## src/rtl/i2c_target_controller_if.sv

```systemverilog
// Signal bundle between the I2C target engine, the pad drivers and the register-side logic.
interface i2c_target_controller_if;
   logic       scl_in;
   logic       sda_in;
   logic       scl_drive_low;
   logic       sda_drive_low;
   logic [6:0] own_address;
   logic [7:0] rx_data;
   logic       rx_valid;
   logic [7:0] tx_data;
   logic       tx_valid;
   logic       tx_taken;
   logic       tx_underrun;
   logic       busy;
   logic       addressed;
   logic       is_read;

   modport slave (
      input  scl_in, sda_in, own_address, tx_data, tx_valid,
      output scl_drive_low, sda_drive_low, rx_data, rx_valid, tx_taken, tx_underrun,
             busy, addressed, is_read
   );

   modport master (
      output scl_in, sda_in, own_address, tx_data, tx_valid,
      input  scl_drive_low, sda_drive_low, rx_data, rx_valid, tx_taken, tx_underrun,
             busy, addressed, is_read
   );
endinterface

```

## src/rtl/i2c_target_controller.sv

```systemverilog
// I2C target engine: oversampled SCL/SDA, START/STOP detect, 7-bit address match, byte handshake.
// Define I2C_TARGET_STRETCH_EN to stretch SCL on a read underrun instead of sending 0xFF.
module i2c_target_controller #(
   parameter int SYNC_STAGES = 2
) (
   input  logic                   clk,
   input  logic                   n_rst,
   i2c_target_controller_if.slave bus
);
   // state      | meaning
   // IDLE       | bus free, waiting for START
   // ADDR       | shifting in address and R/W bit
   // ADDR_ACK   | driving the address ACK bit
   // RX_BYTE    | shifting in a write byte
   // RX_ACK     | driving the write-data ACK bit
   // TX_LOAD    | fetching the next read byte
   // TX_BYTE    | shifting out a read byte
   // TX_ACK     | sampling the controller ACK/NACK
   // WAIT_STOP  | not ours or NACKed, wait for START/STOP
   typedef enum logic [3:0] {
      S_IDLE, S_ADDR, S_ADDR_ACK, S_RX_BYTE, S_RX_ACK,
      S_TX_LOAD, S_TX_BYTE, S_TX_ACK, S_WAIT_STOP
   } state_t;

   logic [SYNC_STAGES-1:0] scl_sync_q, scl_sync_d, sda_sync_q, sda_sync_d;
   logic                   scl_prev_q, scl_prev_d, sda_prev_q, sda_prev_d;
   state_t                 state_q, state_d;
   logic [7:0]             shift_q, shift_d;
   logic [2:0]             cnt_q, cnt_d;
   logic                   ack_ph_q, ack_ph_d;
   logic                   sda_drv_q, sda_drv_d;
   logic [7:0]             rx_data_q, rx_data_d;
   logic                   rx_valid_q, rx_valid_d;
   logic                   tx_taken_q, tx_taken_d;
   logic                   tx_underrun_q, tx_underrun_d;
   logic                   busy_q, busy_d;
   logic                   addressed_q, addressed_d;
   logic                   is_read_q, is_read_d;
   logic                   scl_s, sda_s, scl_rise, scl_fall, start_ev, stop_ev;
   logic [7:0]             shift_in, tx_byte;

   assign scl_s    = scl_sync_q[SYNC_STAGES-1];
   assign sda_s    = sda_sync_q[SYNC_STAGES-1];
   assign scl_rise = scl_s & ~scl_prev_q;
   assign scl_fall = ~scl_s & scl_prev_q;
   assign start_ev = scl_s & scl_prev_q & sda_prev_q & ~sda_s;
   assign stop_ev  = scl_s & scl_prev_q & ~sda_prev_q & sda_s;

`ifdef I2C_TARGET_STRETCH_EN
   logic scl_drv_q, scl_drv_d;
   assign bus.scl_drive_low = scl_drv_q;
`else
   assign bus.scl_drive_low = 1'b0;
`endif

   assign bus.sda_drive_low = sda_drv_q;
   assign bus.rx_data       = rx_data_q;
   assign bus.rx_valid      = rx_valid_q;
   assign bus.tx_taken      = tx_taken_q;
   assign bus.tx_underrun   = tx_underrun_q;
   assign bus.busy          = busy_q;
   assign bus.addressed     = addressed_q;
   assign bus.is_read       = is_read_q;

   always_comb begin
      scl_sync_d    = {scl_sync_q[SYNC_STAGES-2:0], bus.scl_in};
      sda_sync_d    = {sda_sync_q[SYNC_STAGES-2:0], bus.sda_in};
      scl_prev_d    = scl_s;
      sda_prev_d    = sda_s;
      state_d       = state_q;
      shift_d       = shift_q;
      cnt_d         = cnt_q;
      ack_ph_d      = ack_ph_q;
      sda_drv_d     = sda_drv_q;
      rx_data_d     = rx_data_q;
      rx_valid_d    = 1'b0;
      tx_taken_d    = 1'b0;
      tx_underrun_d = 1'b0;
      busy_d        = busy_q;
      addressed_d   = addressed_q;
      is_read_d     = is_read_q;
      shift_in      = {shift_q[6:0], sda_s};
      tx_byte       = bus.tx_valid ? bus.tx_data : 8'hFF;
`ifdef I2C_TARGET_STRETCH_EN
      scl_drv_d     = 1'b0;
`endif

      unique case (state_q)
         S_ADDR: if (scl_rise) begin
            shift_d = shift_in;
            if (cnt_q == 3'd0) begin
               if (shift_in[7:1] == bus.own_address) begin
                  is_read_d = shift_in[0];
                  state_d   = S_ADDR_ACK;
               end else begin
                  state_d = S_WAIT_STOP;
               end
            end else begin
               cnt_d = cnt_q - 3'd1;
            end
         end
         // first fall starts the ACK low period, second fall ends it
         S_ADDR_ACK, S_RX_ACK: if (scl_fall) begin
            if (!ack_ph_q) begin
               sda_drv_d = 1'b1;
               ack_ph_d  = 1'b1;
               if (state_q == S_ADDR_ACK) addressed_d = 1'b1;
            end else begin
               sda_drv_d = 1'b0;
               ack_ph_d  = 1'b0;
               cnt_d     = 3'd7;
               state_d   = (state_q == S_ADDR_ACK && is_read_q) ? S_TX_LOAD : S_RX_BYTE;
            end
         end
         S_RX_BYTE: if (scl_rise) begin
            shift_d = shift_in;
            if (cnt_q == 3'd0) begin
               rx_data_d  = shift_in;
               rx_valid_d = 1'b1;
               state_d    = S_RX_ACK;
            end else begin
               cnt_d = cnt_q - 3'd1;
            end
         end
         S_TX_LOAD: begin
`ifdef I2C_TARGET_STRETCH_EN
            if (bus.tx_valid) begin
               shift_d    = tx_byte;
               tx_taken_d = 1'b1;
               sda_drv_d  = ~tx_byte[7];
               cnt_d      = 3'd7;
               scl_drv_d  = scl_drv_q;
               state_d    = S_TX_BYTE;
            end else begin
               scl_drv_d = 1'b1;
            end
`else
            shift_d       = tx_byte;
            tx_taken_d    = bus.tx_valid;
            tx_underrun_d = ~bus.tx_valid;
            sda_drv_d     = ~tx_byte[7];
            cnt_d         = 3'd7;
            state_d       = S_TX_BYTE;
`endif
         end
         S_TX_BYTE: if (scl_fall) begin
            if (cnt_q == 3'd0) begin
               sda_drv_d = 1'b0;
               ack_ph_d  = 1'b0;
               state_d   = S_TX_ACK;
            end else begin
               shift_d   = {shift_q[6:0], 1'b0};
               sda_drv_d = ~shift_q[6];
               cnt_d     = cnt_q - 3'd1;
            end
         end
         // shift_q[0] holds the sampled ACK bit (1 = NACK)
         S_TX_ACK: begin
            if (scl_rise) begin
               shift_d[0] = sda_s;
               ack_ph_d   = 1'b1;
            end else if (scl_fall && ack_ph_q) begin
               ack_ph_d = 1'b0;
               state_d  = shift_q[0] ? S_WAIT_STOP : S_TX_LOAD;
            end
         end
         S_IDLE, S_WAIT_STOP: ;
         default: state_d = S_IDLE;
      endcase

      if (start_ev || stop_ev) begin
         state_d       = start_ev ? S_ADDR : S_IDLE;
         busy_d        = start_ev;
         cnt_d         = 3'd7;
         ack_ph_d      = 1'b0;
         sda_drv_d     = 1'b0;
         addressed_d   = 1'b0;
         rx_valid_d    = 1'b0;
         tx_taken_d    = 1'b0;
         tx_underrun_d = 1'b0;
`ifdef I2C_TARGET_STRETCH_EN
         scl_drv_d     = 1'b0;
`endif
      end
   end

   always_ff @(posedge clk or negedge n_rst) begin
      if (!n_rst) begin
         scl_sync_q    <= '1;
         sda_sync_q    <= '1;
         scl_prev_q    <= 1'b1;
         sda_prev_q    <= 1'b1;
         state_q       <= S_IDLE;
         shift_q       <= 8'h00;
         cnt_q         <= 3'd0;
         ack_ph_q      <= 1'b0;
         sda_drv_q     <= 1'b0;
         rx_data_q     <= 8'h00;
         rx_valid_q    <= 1'b0;
         tx_taken_q    <= 1'b0;
         tx_underrun_q <= 1'b0;
         busy_q        <= 1'b0;
         addressed_q   <= 1'b0;
         is_read_q     <= 1'b0;
`ifdef I2C_TARGET_STRETCH_EN
         scl_drv_q     <= 1'b0;
`endif
      end else begin
         scl_sync_q    <= scl_sync_d;
         sda_sync_q    <= sda_sync_d;
         scl_prev_q    <= scl_prev_d;
         sda_prev_q    <= sda_prev_d;
         state_q       <= state_d;
         shift_q       <= shift_d;
         cnt_q         <= cnt_d;
         ack_ph_q      <= ack_ph_d;
         sda_drv_q     <= sda_drv_d;
         rx_data_q     <= rx_data_d;
         rx_valid_q    <= rx_valid_d;
         tx_taken_q    <= tx_taken_d;
         tx_underrun_q <= tx_underrun_d;
         busy_q        <= busy_d;
         addressed_q   <= addressed_d;
         is_read_q     <= is_read_d;
`ifdef I2C_TARGET_STRETCH_EN
         scl_drv_q     <= scl_drv_d;
`endif
      end
   end
endmodule
```

## src/flat_wrapper.sv

```systemverilog
// flat-port wrapper written by rule: the top's interface ports become plain ports
module i2c_target_controller_flat 
#(
   parameter int SYNC_STAGES = 2
)
  (clk, n_rst, bus_scl_in, bus_sda_in, bus_own_address, bus_tx_data, bus_tx_valid, bus_scl_drive_low, bus_sda_drive_low, bus_rx_data, bus_rx_valid, bus_tx_taken, bus_tx_underrun, bus_busy, bus_addressed, bus_is_read);
  i2c_target_controller_if bus_i ();
  input  logic clk;
  input  logic n_rst;
  input wire logic [$bits(bus_i.scl_in)-1:0] bus_scl_in;
  input wire logic [$bits(bus_i.sda_in)-1:0] bus_sda_in;
  input wire logic [$bits(bus_i.own_address)-1:0] bus_own_address;
  input wire logic [$bits(bus_i.tx_data)-1:0] bus_tx_data;
  input wire logic [$bits(bus_i.tx_valid)-1:0] bus_tx_valid;
  output wire logic [$bits(bus_i.scl_drive_low)-1:0] bus_scl_drive_low;
  output wire logic [$bits(bus_i.sda_drive_low)-1:0] bus_sda_drive_low;
  output wire logic [$bits(bus_i.rx_data)-1:0] bus_rx_data;
  output wire logic [$bits(bus_i.rx_valid)-1:0] bus_rx_valid;
  output wire logic [$bits(bus_i.tx_taken)-1:0] bus_tx_taken;
  output wire logic [$bits(bus_i.tx_underrun)-1:0] bus_tx_underrun;
  output wire logic [$bits(bus_i.busy)-1:0] bus_busy;
  output wire logic [$bits(bus_i.addressed)-1:0] bus_addressed;
  output wire logic [$bits(bus_i.is_read)-1:0] bus_is_read;
  assign bus_i.scl_in = bus_scl_in;
  assign bus_i.sda_in = bus_sda_in;
  assign bus_i.own_address = bus_own_address;
  assign bus_i.tx_data = bus_tx_data;
  assign bus_i.tx_valid = bus_tx_valid;
  assign bus_scl_drive_low = bus_i.scl_drive_low;
  assign bus_sda_drive_low = bus_i.sda_drive_low;
  assign bus_rx_data = bus_i.rx_data;
  assign bus_rx_valid = bus_i.rx_valid;
  assign bus_tx_taken = bus_i.tx_taken;
  assign bus_tx_underrun = bus_i.tx_underrun;
  assign bus_busy = bus_i.busy;
  assign bus_addressed = bus_i.addressed;
  assign bus_is_read = bus_i.is_read;
  i2c_target_controller #(.SYNC_STAGES(SYNC_STAGES)) u_core (.clk(clk), .n_rst(n_rst), .bus(bus_i));
endmodule
```

## config.mk

```make
export PLATFORM = ihp-sg13g2
export DESIGN_NAME = i2c_target_controller_flat
export DESIGN_NICKNAME = d
export VERILOG_FILES = /design/src/rtl/i2c_target_controller_if.sv /design/src/rtl/i2c_target_controller.sv /design/src/flat_wrapper.sv
export SDC_FILE = /design/constraint.sdc
export NUM_CORES = 1
export LEC_CHECK = 0
export BUFFER_PORTS_ARGS = -buffer_cell sg13g2_buf_2
export CORE_ASPECT_RATIO = 1.4
export CORE_MARGIN = 18
export CORE_UTILIZATION = 51
export DETAILED_ROUTE_END_ITERATION = 7
export PLACE_DENSITY = 0.77
export SLEW_MARGIN = 20
export SYNTH_ARGS = -nofsm -noshare
export SYNTH_HDL_FRONTEND = slang
export SYNTH_SLANG_ARGS = --single-unit
```

## constraint.sdc

```tcl
create_clock -name clk -period 1 [get_ports clk]
set_input_delay 0.1 -clock clk [delete_from_list [all_inputs] [get_ports clk]]
set_output_delay 0.1 -clock clk [all_outputs]
set_load 0.01 [all_outputs]
```

### Word-level counts from Yosys, hierarchy flattened

Cells that the tools add are included.

| cells by class | value |
|---|---|
| add/subtract/negate cells | 1 |
| eq/ne operators | 27 |
| multiplexer cells | 55 |
| bitwise logic cells | 14 |
| reduce and logical (&&, ||, !) cells | 25 |

Operators with widths:

| operator | number |
|---|---|
| two-way mux 4 bit | 13 |
| != test 3 x 1 -> 1 bit, second input constant | 10 |
| one-hot mux 4 bit (7 select lines) | 1 |
| two-way mux 1 bit | 25 |
| two-way mux 3 bit | 7 |
| two-way mux 7 bit | 3 |
| one-hot mux 6 bit (3 select lines) | 1 |
| == test 4 x 3 -> 1 bit, second input constant | 4 |
| AND reduction 5 bit | 3 |
| one-hot mux 3 bit (4 select lines) | 1 |
| AND reduction 4 bit | 3 |
| nonzero test 4 bit | 3 |
| AND reduction 11 bit | 1 |
| == test 4 x 2 -> 1 bit, second input constant | 2 |
| two-way mux 8 bit | 1 |
| != test 2 x 1 -> 1 bit, second input constant | 4 |
| AND 1 bit | 7 |
| == test 7 bit | 1 |
| inverter 1 bit | 7 |
| one-hot mux 1 bit (3 select lines) | 2 |
| AND reduction 3 bit | 2 |
| nonzero test 2 bit | 3 |
| OR reduction 2 bit | 3 |
| nonzero test 5 bit | 1 |
| other kinds (12) | 14 |

| word-level totals | value |
|---|---|
| register bits | 36 |
| bits of input ports | 20 |

### Longest topological paths before layout

Gate-level depths: netlist of the first run.

| depth | value |
|---|---|
| depth after elaboration | 7 |
| mapped depth | 7 |
| depth with buffers taken out | 5 |

### Least setup slack after synthesis of the first run

Ideal clock, no wire load.

| timing path | value |
|---|---|
| path kind | register to register |
| start | register u_core.scl_sync_q[1] |
| end | register u_core.state_q[0] |
| data arrival time | 0.914 ns |
| required time | 0.882 ns |
| slack | -0.032 ns |
| cell stages (with the launch flop) | 6 |
| path through | dfrbpq_1 nor2b_2 nor4_2 nor4_2 a21oi_2 mux2_1 |

| on the way | value |
|---|---|
| word-level cells in the longest chain between the ends | 6 |
| elaborated cells between the ends (all ways) | 24 |
| classes of those cells | eq/ne: 11; mux: 2; bitwise: 8; reduce/logical: 3 |

Ends and longest elaborated chain:

| element | line | text |
|---|---|---|
| start, declared | i2c_target_controller.sv:25 | `logic [SYNC_STAGES-1:0] scl_sync_q, scl_sync_d, sda_sync_q, sda_sync_d;` |
| start signal, assigned | i2c_target_controller.sv:209 | `scl_sync_q <= scl_sync_d;` |
| AND 1 bit | i2c_target_controller.sv:46, i2c_target_controller.sv:47 |  |
| AND 1 bit, on equally long branches (2 in a row) | i2c_target_controller.sv:46, i2c_target_controller.sv:47 |  |
| logical OR 1 bit | i2c_target_controller.sv:171 | `if (start_ev \|\| stop_ev) begin` |
| != test 3 x 1 -> 1 bit (no source line), or another cell as far along | n/a |  |
| AND reduction 11 bit (no source line) | n/a |  |
| end signal, assigned | i2c_target_controller.sv:213 | `state_q <= state_d;` |
| end, declared | i2c_target_controller.sv:27 | `state_t state_q, state_d;` |

Parallel ways exist; a longest one is shown, timed or not.
A chain may end at the register's enable or synchronous reset.

### Final worst setup path of the first run

| timing path | value |
|---|---|
| start | register u_core.state_q[1] |
| end | register u_core.state_q[3] |

| on the way | value |
|---|---|
| word-level cells in the longest chain between the ends | 4 |
| elaborated cells between the ends (all ways) | 25 |
| classes of those cells | eq/ne: 19; mux: 2; reduce/logical: 4 |

Ends and longest elaborated chain:

| element | line | text |
|---|---|---|
| == test 4 x 3 -> 1 bit, or another cell as far along | i2c_target_controller.sv:88 | `unique case (state_q)` |
| OR reduction 2 bit | i2c_target_controller.sv:88 |  |
| != test 3 x 1 -> 1 bit (no source line), or another cell as far along | n/a |  |
| AND reduction 11 bit (no source line) / two-way mux 4 bit (equally long branches) | n/a |  |

Parallel ways exist; a longest one is shown, timed or not.

==> results of run 1 <==
[layout by cell type, fill, tap and decap left out, types with 10 or more instances in the layout]
master,count
buf_1,67
buf_2,53
dfrbpq_1,25
nor2_1,18
a21oi_1,16
inv_1,15
mux2_1,15
buf_4,13
o21ai_1,12
nor3_2,11
dfrbpq_2,11
nand2_1,10
[worst max-delay path: stages (launching register included)]
cell and delay, ns:
dfrbpq_2 0.25, nand2_1 0.12, nor4_2 0.19, nor4_2 0.09
buf_4 0.10, and2_1 0.07, a221oi_1 0.17
[worst max-delay path by stage]
stage	startpoint	end	slack (ns)	cells past startpoint
3_5_place_dp	u_core.state_q[1]	u_core.bus.rx_data[1]	-0.13	5
5_1_grt	u_core.state_q[1]	u_core.state_q[3]	-0.21	6
4_1_cts	u_core.cnt_q[0]	u_core.state_q[0]	-0.11	7
6_report	u_core.state_q[1]	u_core.state_q[3]	-0.16	6
2_1_floorplan	u_core.scl_prev_q	u_core.state_q[1]	-0.003	5
3_3_place_gp	u_core.state_q[1]	u_core.state_q[3]	-0.11	6
[sequential cells by signal, indices dropped and copies added, names as in the netlist, 2 cells and up]
register            flops
u_core.bus.rx_data      8
u_core.shift_q          7
u_core.state_q          4
u_core.cnt_q            3
u_core.scl_sync_q       2
u_core.sda_sync_q       2
[metrics by stage]
| stage | util (%) | instances | TNS [ns] |
|---|---|---|---|
| detailed placement | 65.59 | 334 | -2.260 |
| global placement | 65.59 | 334 | -1.427 |
| finish | 73.28 | 366 | -1.663 |
| floorplan | - | 234 | -0.005725 |
| CTS | 70.52 | 358 | -1.436 |
| global route | 73.28 | 366 | -3.323 |
[power by group]
group | switching [mW] | internal [mW] | total (mW)
registers | 0.162 | 2.33 | 2.50
clock network | 0.377 | 0.375 | 0.753
logic | 1.47 | 1.43 | 2.90
[logic make-up after synthesis]
family	count (synthesis)	synth area share, %
other cells	1	0.1897
simple gates	102	25.80
xor+xnor	9	3.414
flops	36	46.09
compound gates	46	11.89
buf+inv	25	5.501
mux	15	7.113
[routing by layer]
layer	vias up	GRT usage (%)
Metal5	-	0
Metal4	0	0.6944
Metal3	125	10.94
Metal2	1021	22.70
Metal1	1113	-
[what timing repair did]
item / in CTS / in global routing
pin swaps: 11 / 19
endpoints found under the setup margin: 25 / 26
endpoints found under the hold margin: 2 / 0
resized for setup: 18 / 27
setup buffers: 7 / 10
cloned: 0 / 0
hold buffers: 2 / 0
[final cells by class]
type	instances	area share, %
Multi-Input combinational cell	172	38.61
Sequential cell	36	33.94
Timing Repair Buffer	130	22.86
Clock buffer	12	2.901
Inverter	11	1.140
Clock inverter	4	0.4144
Tie cell	1	0.1381
==> run_results.csv, run 1 <==
group,metric,value,unit
clock_tree,clockBufferDepth,2,
floorplanning,pin_count,36,
sta,hold_slack,0.07881,ns
clock_tree,clock_latency,0.24,ns
route,wl_metal3,3246,um
yosys,avgSynthCellArea,16.35,um^2
place,hpwl,6444,um
route,wire_per_inst,24.49,um
critical_path,cp.arrival,1.24,ns
floorplanning,die_x,109.2,um
clock_tree,cts_max_level,3,
critical_path,rr_worst_depth,6,
clock_tree,cts_tree,"built",
layout,drive_gt1_share,32.79,%
yosys,synth.distinct_cells,35,
floorplanning,rows,26,
outcome,status,"complete, but fails checks",
sta,setup_violations,25,
outcome,failed_checks,"negative setup slack",
yosys,ys_seq_area_share,46.09,%
power_and_ir_drop,total_power,6.147,mW
route,antenna_left,0,
yosys,synth_area_leaders,"dfrbpq_1 (46%), mux2_1 (7.1%), a21oi_1 (5.0%), nor2_1 (3.8%), nor3_1 (3.3%)",
sta,max_clock_freq,0.8585,GHz
global_routing,grt_overflow,0,
clock_tree,cts_made_buffers,9,
flow_run,cap_violations,0,
power_and_ir_drop,power_density,1170,nW/um^2
floorplanning,dieHeight,138.5,um
route,dr_wl_metal4,884,um
global_routing,grt_util_all_layers,8.166,%
critical_path,r2r-start,"u_core.state_q[1]",
sta,fin_ws,-0.1648,ns
place,routabilityCongestion,0.4996,
critical_path,crit_fanout,7,
route,firstDrtPassIters,4,
sta,finClkSkew,0.008791,ns
yosys,synthCells,234,
critical_path,worstPathRequired,1.08,ns
floorplanning,start_util,53.37,%
layout,antenna_cells,0,
yosys,synth_common_cells,"dfrbpq_1 (36), a21oi_1 (21), nor2_1 (20)",
sta,hold_viol,0,
floorplanning,core,7171,um^2
critical_path,rrSetupSlack,-0.16,ns
critical_path,startpoint_type,"flop",
power_and_ir_drop,ir_drop,9.459,mV
sta,worst_slew_pin_slew,0.2406,ns
route,drt_wl_total,8964,um
global_routing,antenna_found_initial,0,
floorplanning,tap_cells,0,
layout,design_area,5255,um^2
yosys,yosys.area.top_type,"dfrbpq_1",
sta,fanout_violations,0,
yosys,synth_nets,254,
place,dpl-instance-area,4703,um^2
global_routing,grt_pass1_wl,13670,um
power_and_ir_drop,leakagePower,158.3,nW
critical_path,worstSetupPathType,"flop to flop",
sta,drv_slew,0,
critical_path,cp-end-kind,"flop",
layout,syn_to_final_growth,37.32,%
clock_tree,cts-root-buf,"buf_4",
floorplanning,die_area,15120,um^2
layout,ff_latch_area,1784,um^2
route,highest_layer,"Metal4",
global_routing,grt_max_degree,9,
clock_tree,clk_pin_slew_worst_paths,0.05,ns
place,place_ws,-0.1335,ns
sta,period_share,116.5,%
sta,maxSlewHeadroom,90.41,%
route,first_iter_violations,284,
global_routing,grt_pass1_vias,2222,
place,io_buffer_count,34,
clock_tree,cts_sinks,36,
route,post_drt_via_cell_ratio,6.172,
layout,fill_cells,316,
layout,final_nets,381,
yosys,yosys_warnings,1,
sta,final.min_clock_period,1.165,ns
route,wl_metal2,4833,um
yosys,synth_top_area_share,46.09,%
route,num_vias,2259,
critical_path,r2r_end,"u_core.state_q[3]",
route,drc,0,
sta,rsz0062_at_grt,"true",
yosys,synth.most_common_cell,"dfrbpq_1",
layout,multiInputGateArea,2029,um^2
yosys,ys_dominant_reg_cell,"dfrbpq_1",
yosys,syn_area,3827,um^2
worst_hold_path,hold_path.class,"primary input to asynchronous set/reset pin",
yosys,synth_seq_cells,36,
Power figures use the tool's default switching activity.
==> run 2: changes to the inputs <==
==> constraint.sdc (replaced) <==
create_clock -name clk -period 1 [get_ports clk]
set_input_delay 0.15 -clock clk [delete_from_list [all_inputs] [get_ports clk]]
set_output_delay 0.15 -clock clk [all_outputs]
set_load 0.01 [all_outputs]
==> run 2 against run 1 <==
The flow still finishes with violations (negative setup slack). Register-to-register slack gained 0.03 ns. Sequential share of layout area up 0.33 points. Die area stayed put. Worst hold slack got worse by 0.053 ns. Critical path depth unchanged. Wire length is 2.4% lower. Largest cell class unchanged.
==> run_results.csv, run 2 (synthesized netlist as in run 1, its figures left out) <==
group,metric,value,unit
outcome,status,"complete, but fails checks",
outcome,failed_checks,"negative setup slack",
route,dr_wl_metal4,610,um
clock_tree,cts_sinks,36,
route,wl_metal3,3034,um
critical_path,r2r-start,"u_core.state_q[1]",
power_and_ir_drop,total_power,5.957,mW
clock_tree,cts_max_level,3,
flow_run,cap_violations,0,
sta,max_clock_freq,0.8837,GHz
sta,period_share,113.2,%
power_and_ir_drop,ir_drop,17.76,mV
sta,rsz0062_at_grt,"true",
critical_path,cp.arrival,1.24,ns
critical_path,crit_fanout,7,
layout,largest_reg_flops,8,
clock_tree,cts_made_buffers,9,
global_routing,grt_max_degree,9,
critical_path,r2r_end,"u_core.cnt_q[0]",
power_and_ir_drop,power_density,1146,nW/um^2
floorplanning,pin_count,36,
floorplanning,start_util,53.37,%
layout,syn_to_final_growth,35.85,%
worst_hold_path,hold_path_depth,2,
sta,finClkSkew,0.006327,ns
route,wire_per_inst,23.64,um
route,drc,0,
clock_tree,cts-root-buf,"buf_4",
clock_tree,cts_tree,"built",
floorplanning,tap_cells,0,
global_routing,grt_util_all_layers,7.983,%
global_routing,grt_pass1_wl,13270,um
floorplanning,rows,26,
layout,drive_gt1_share,31.08,%
layout,fill_cells,331,
sta,drv_slew,0,
critical_path,cp-end-kind,"flop",
floorplanning,dieHeight,138.5,um
route,drt_wl_total,8748,um
global_routing,antenna_found_initial,0,
global_routing,grt_pass1_vias,2077,
route,firstDrtPassIters,4,
place,routabilityCongestion,0.5034,
layout,final_nets,385,
route,first_iter_violations,153,
worst_hold_path,hold_path.class,"primary input to flop",
place,hpwl,6507,um
sta,fanout_violations,0,
sta,hold_viol,0,
layout,final_common_cell,"buf_1",
critical_path,crit_start,"u_core.state_q[1]",
worst_hold_path,whs_endpoint,"u_core.scl_sync_q[0]",
route,post_drt_via_cell_ratio,5.954,
sta,fin_ws,-0.1315,ns
sta,worst_slew_pin_slew,0.2789,ns
sta,tns,-1.507,ns
route,num_vias,2203,
critical_path,worstPathRequired,1.11,ns
sta,hold_slack,0.02613,ns
layout,antenna_cells,0,
floorplanning,die_x,109.2,um
critical_path,worstSetupPathType,"flop to flop",
clock_tree,clockBufferDepth,2,
critical_path,startpoint_type,"flop",
critical_path,rr_worst_depth,6,
sta,setup_violations,23,
sta,maxSlewHeadroom,88.88,%
place,io_buffer_count,34,
floorplanning,core,7171,um^2
global_routing,grt_overflow,0,
clock_tree,clock_latency,0.23,ns
sta,final.min_clock_period,1.132,ns
clock_tree,clk_pin_slew_worst_paths,0.04,ns
power_and_ir_drop,leakagePower,157.0,nW
critical_path,rrSetupSlack,-0.13,ns
worst_hold_path,min_from,"bus_scl_in",
route,wl_metal2,5102,um
route,antenna_left,0,
floorplanning,die_area,15120,um^2
layout,layout_common_cells,"buf_1 (71), buf_2 (57), dfrbpq_1 (26), nor2_1 (18), a21oi_1 (16)",
==> run 2: power by group <==
part | internal, mW | switching, mW
logic | 1.32 | 1.42
registers | 2.33 | 0.151
clock network | 0.375 | 0.356
total | 4.03 | 1.93
==> run 2: worst max-delay path by stage <==
stage	endpoint	slack (ns)	cells after the start
floorplan	u_core.state_q[1]	-0.003	5
global route	u_core.cnt_q[1]	-0.21	6
global placement	u_core.state_q[1]	-0.13	7
finish	u_core.cnt_q[0]	-0.13	6
CTS	u_core.state_q[0]	-0.08	8
detailed placement	u_core.bus.rx_data[5]	-0.14	5
==> run 2: per-layer routing <==
| layer | up-vias | part of all wire, % | track usage [%] |
|---|---|---|---|
| Metal5 | - | 0.011 | 0 |
| Metal4 | 2 | 7.0 | 0.6313 |
| Metal3 | 102 | 35 | 9.793 |
| Metal2 | 976 | 58 | 23.45 |
| Metal1 | 1123 | - | - |
==> run 2: cell type report <==
type / instances / area (um^2) / share of cell area (%)
inverters: 11 / 59.88 / 1.152
repair buffers: 134 / 1198 / 23.04
clock inverters: 4 / 21.77 / 0.4188
flip-flops and latches: 36 / 1782 / 34.28
multi-input cells: 172 / 1978 / 38.05
clock buffers: 12 / 152.4 / 2.932
tie cells: 1 / 7.258 / 0.1396
==> run 2: worst max-delay path: stages, from the launching register on <==
cell      delay, ns
dfrbpq_2       0.23
buf_1          0.09
xnor2_1        0.11
nor4_1         0.24
or4_1          0.18
nor3_1         0.06
o21ai_1        0.09
==> run 2: stage by stage <==
stage / util (%) / worst slack (ns) / instances / area (um^2)
after CTS: 70.39 / -0.08480 / 363 / 5048
after global routing: 72.49 / -0.2081 / 370 / 5198
after global placement: 66.50 / -0.1321 / 342 / 4768
after detailed placement: 66.50 / -0.1391 / 342 / 4768
final: 72.49 / -0.1315 / 370 / 5198
after floorplan: - / -0.003242 / 234 / 3861
==> run 2: what timing repair did <==
item                                    in CTS  in global routing
setup buffers                                5                  8
endpoints found under the hold margin        0                  1
endpoints found under the setup margin      24                 26
pin swaps                                   11                 16
hold buffers                                 0                  1
gates resized for setup                     13                 22
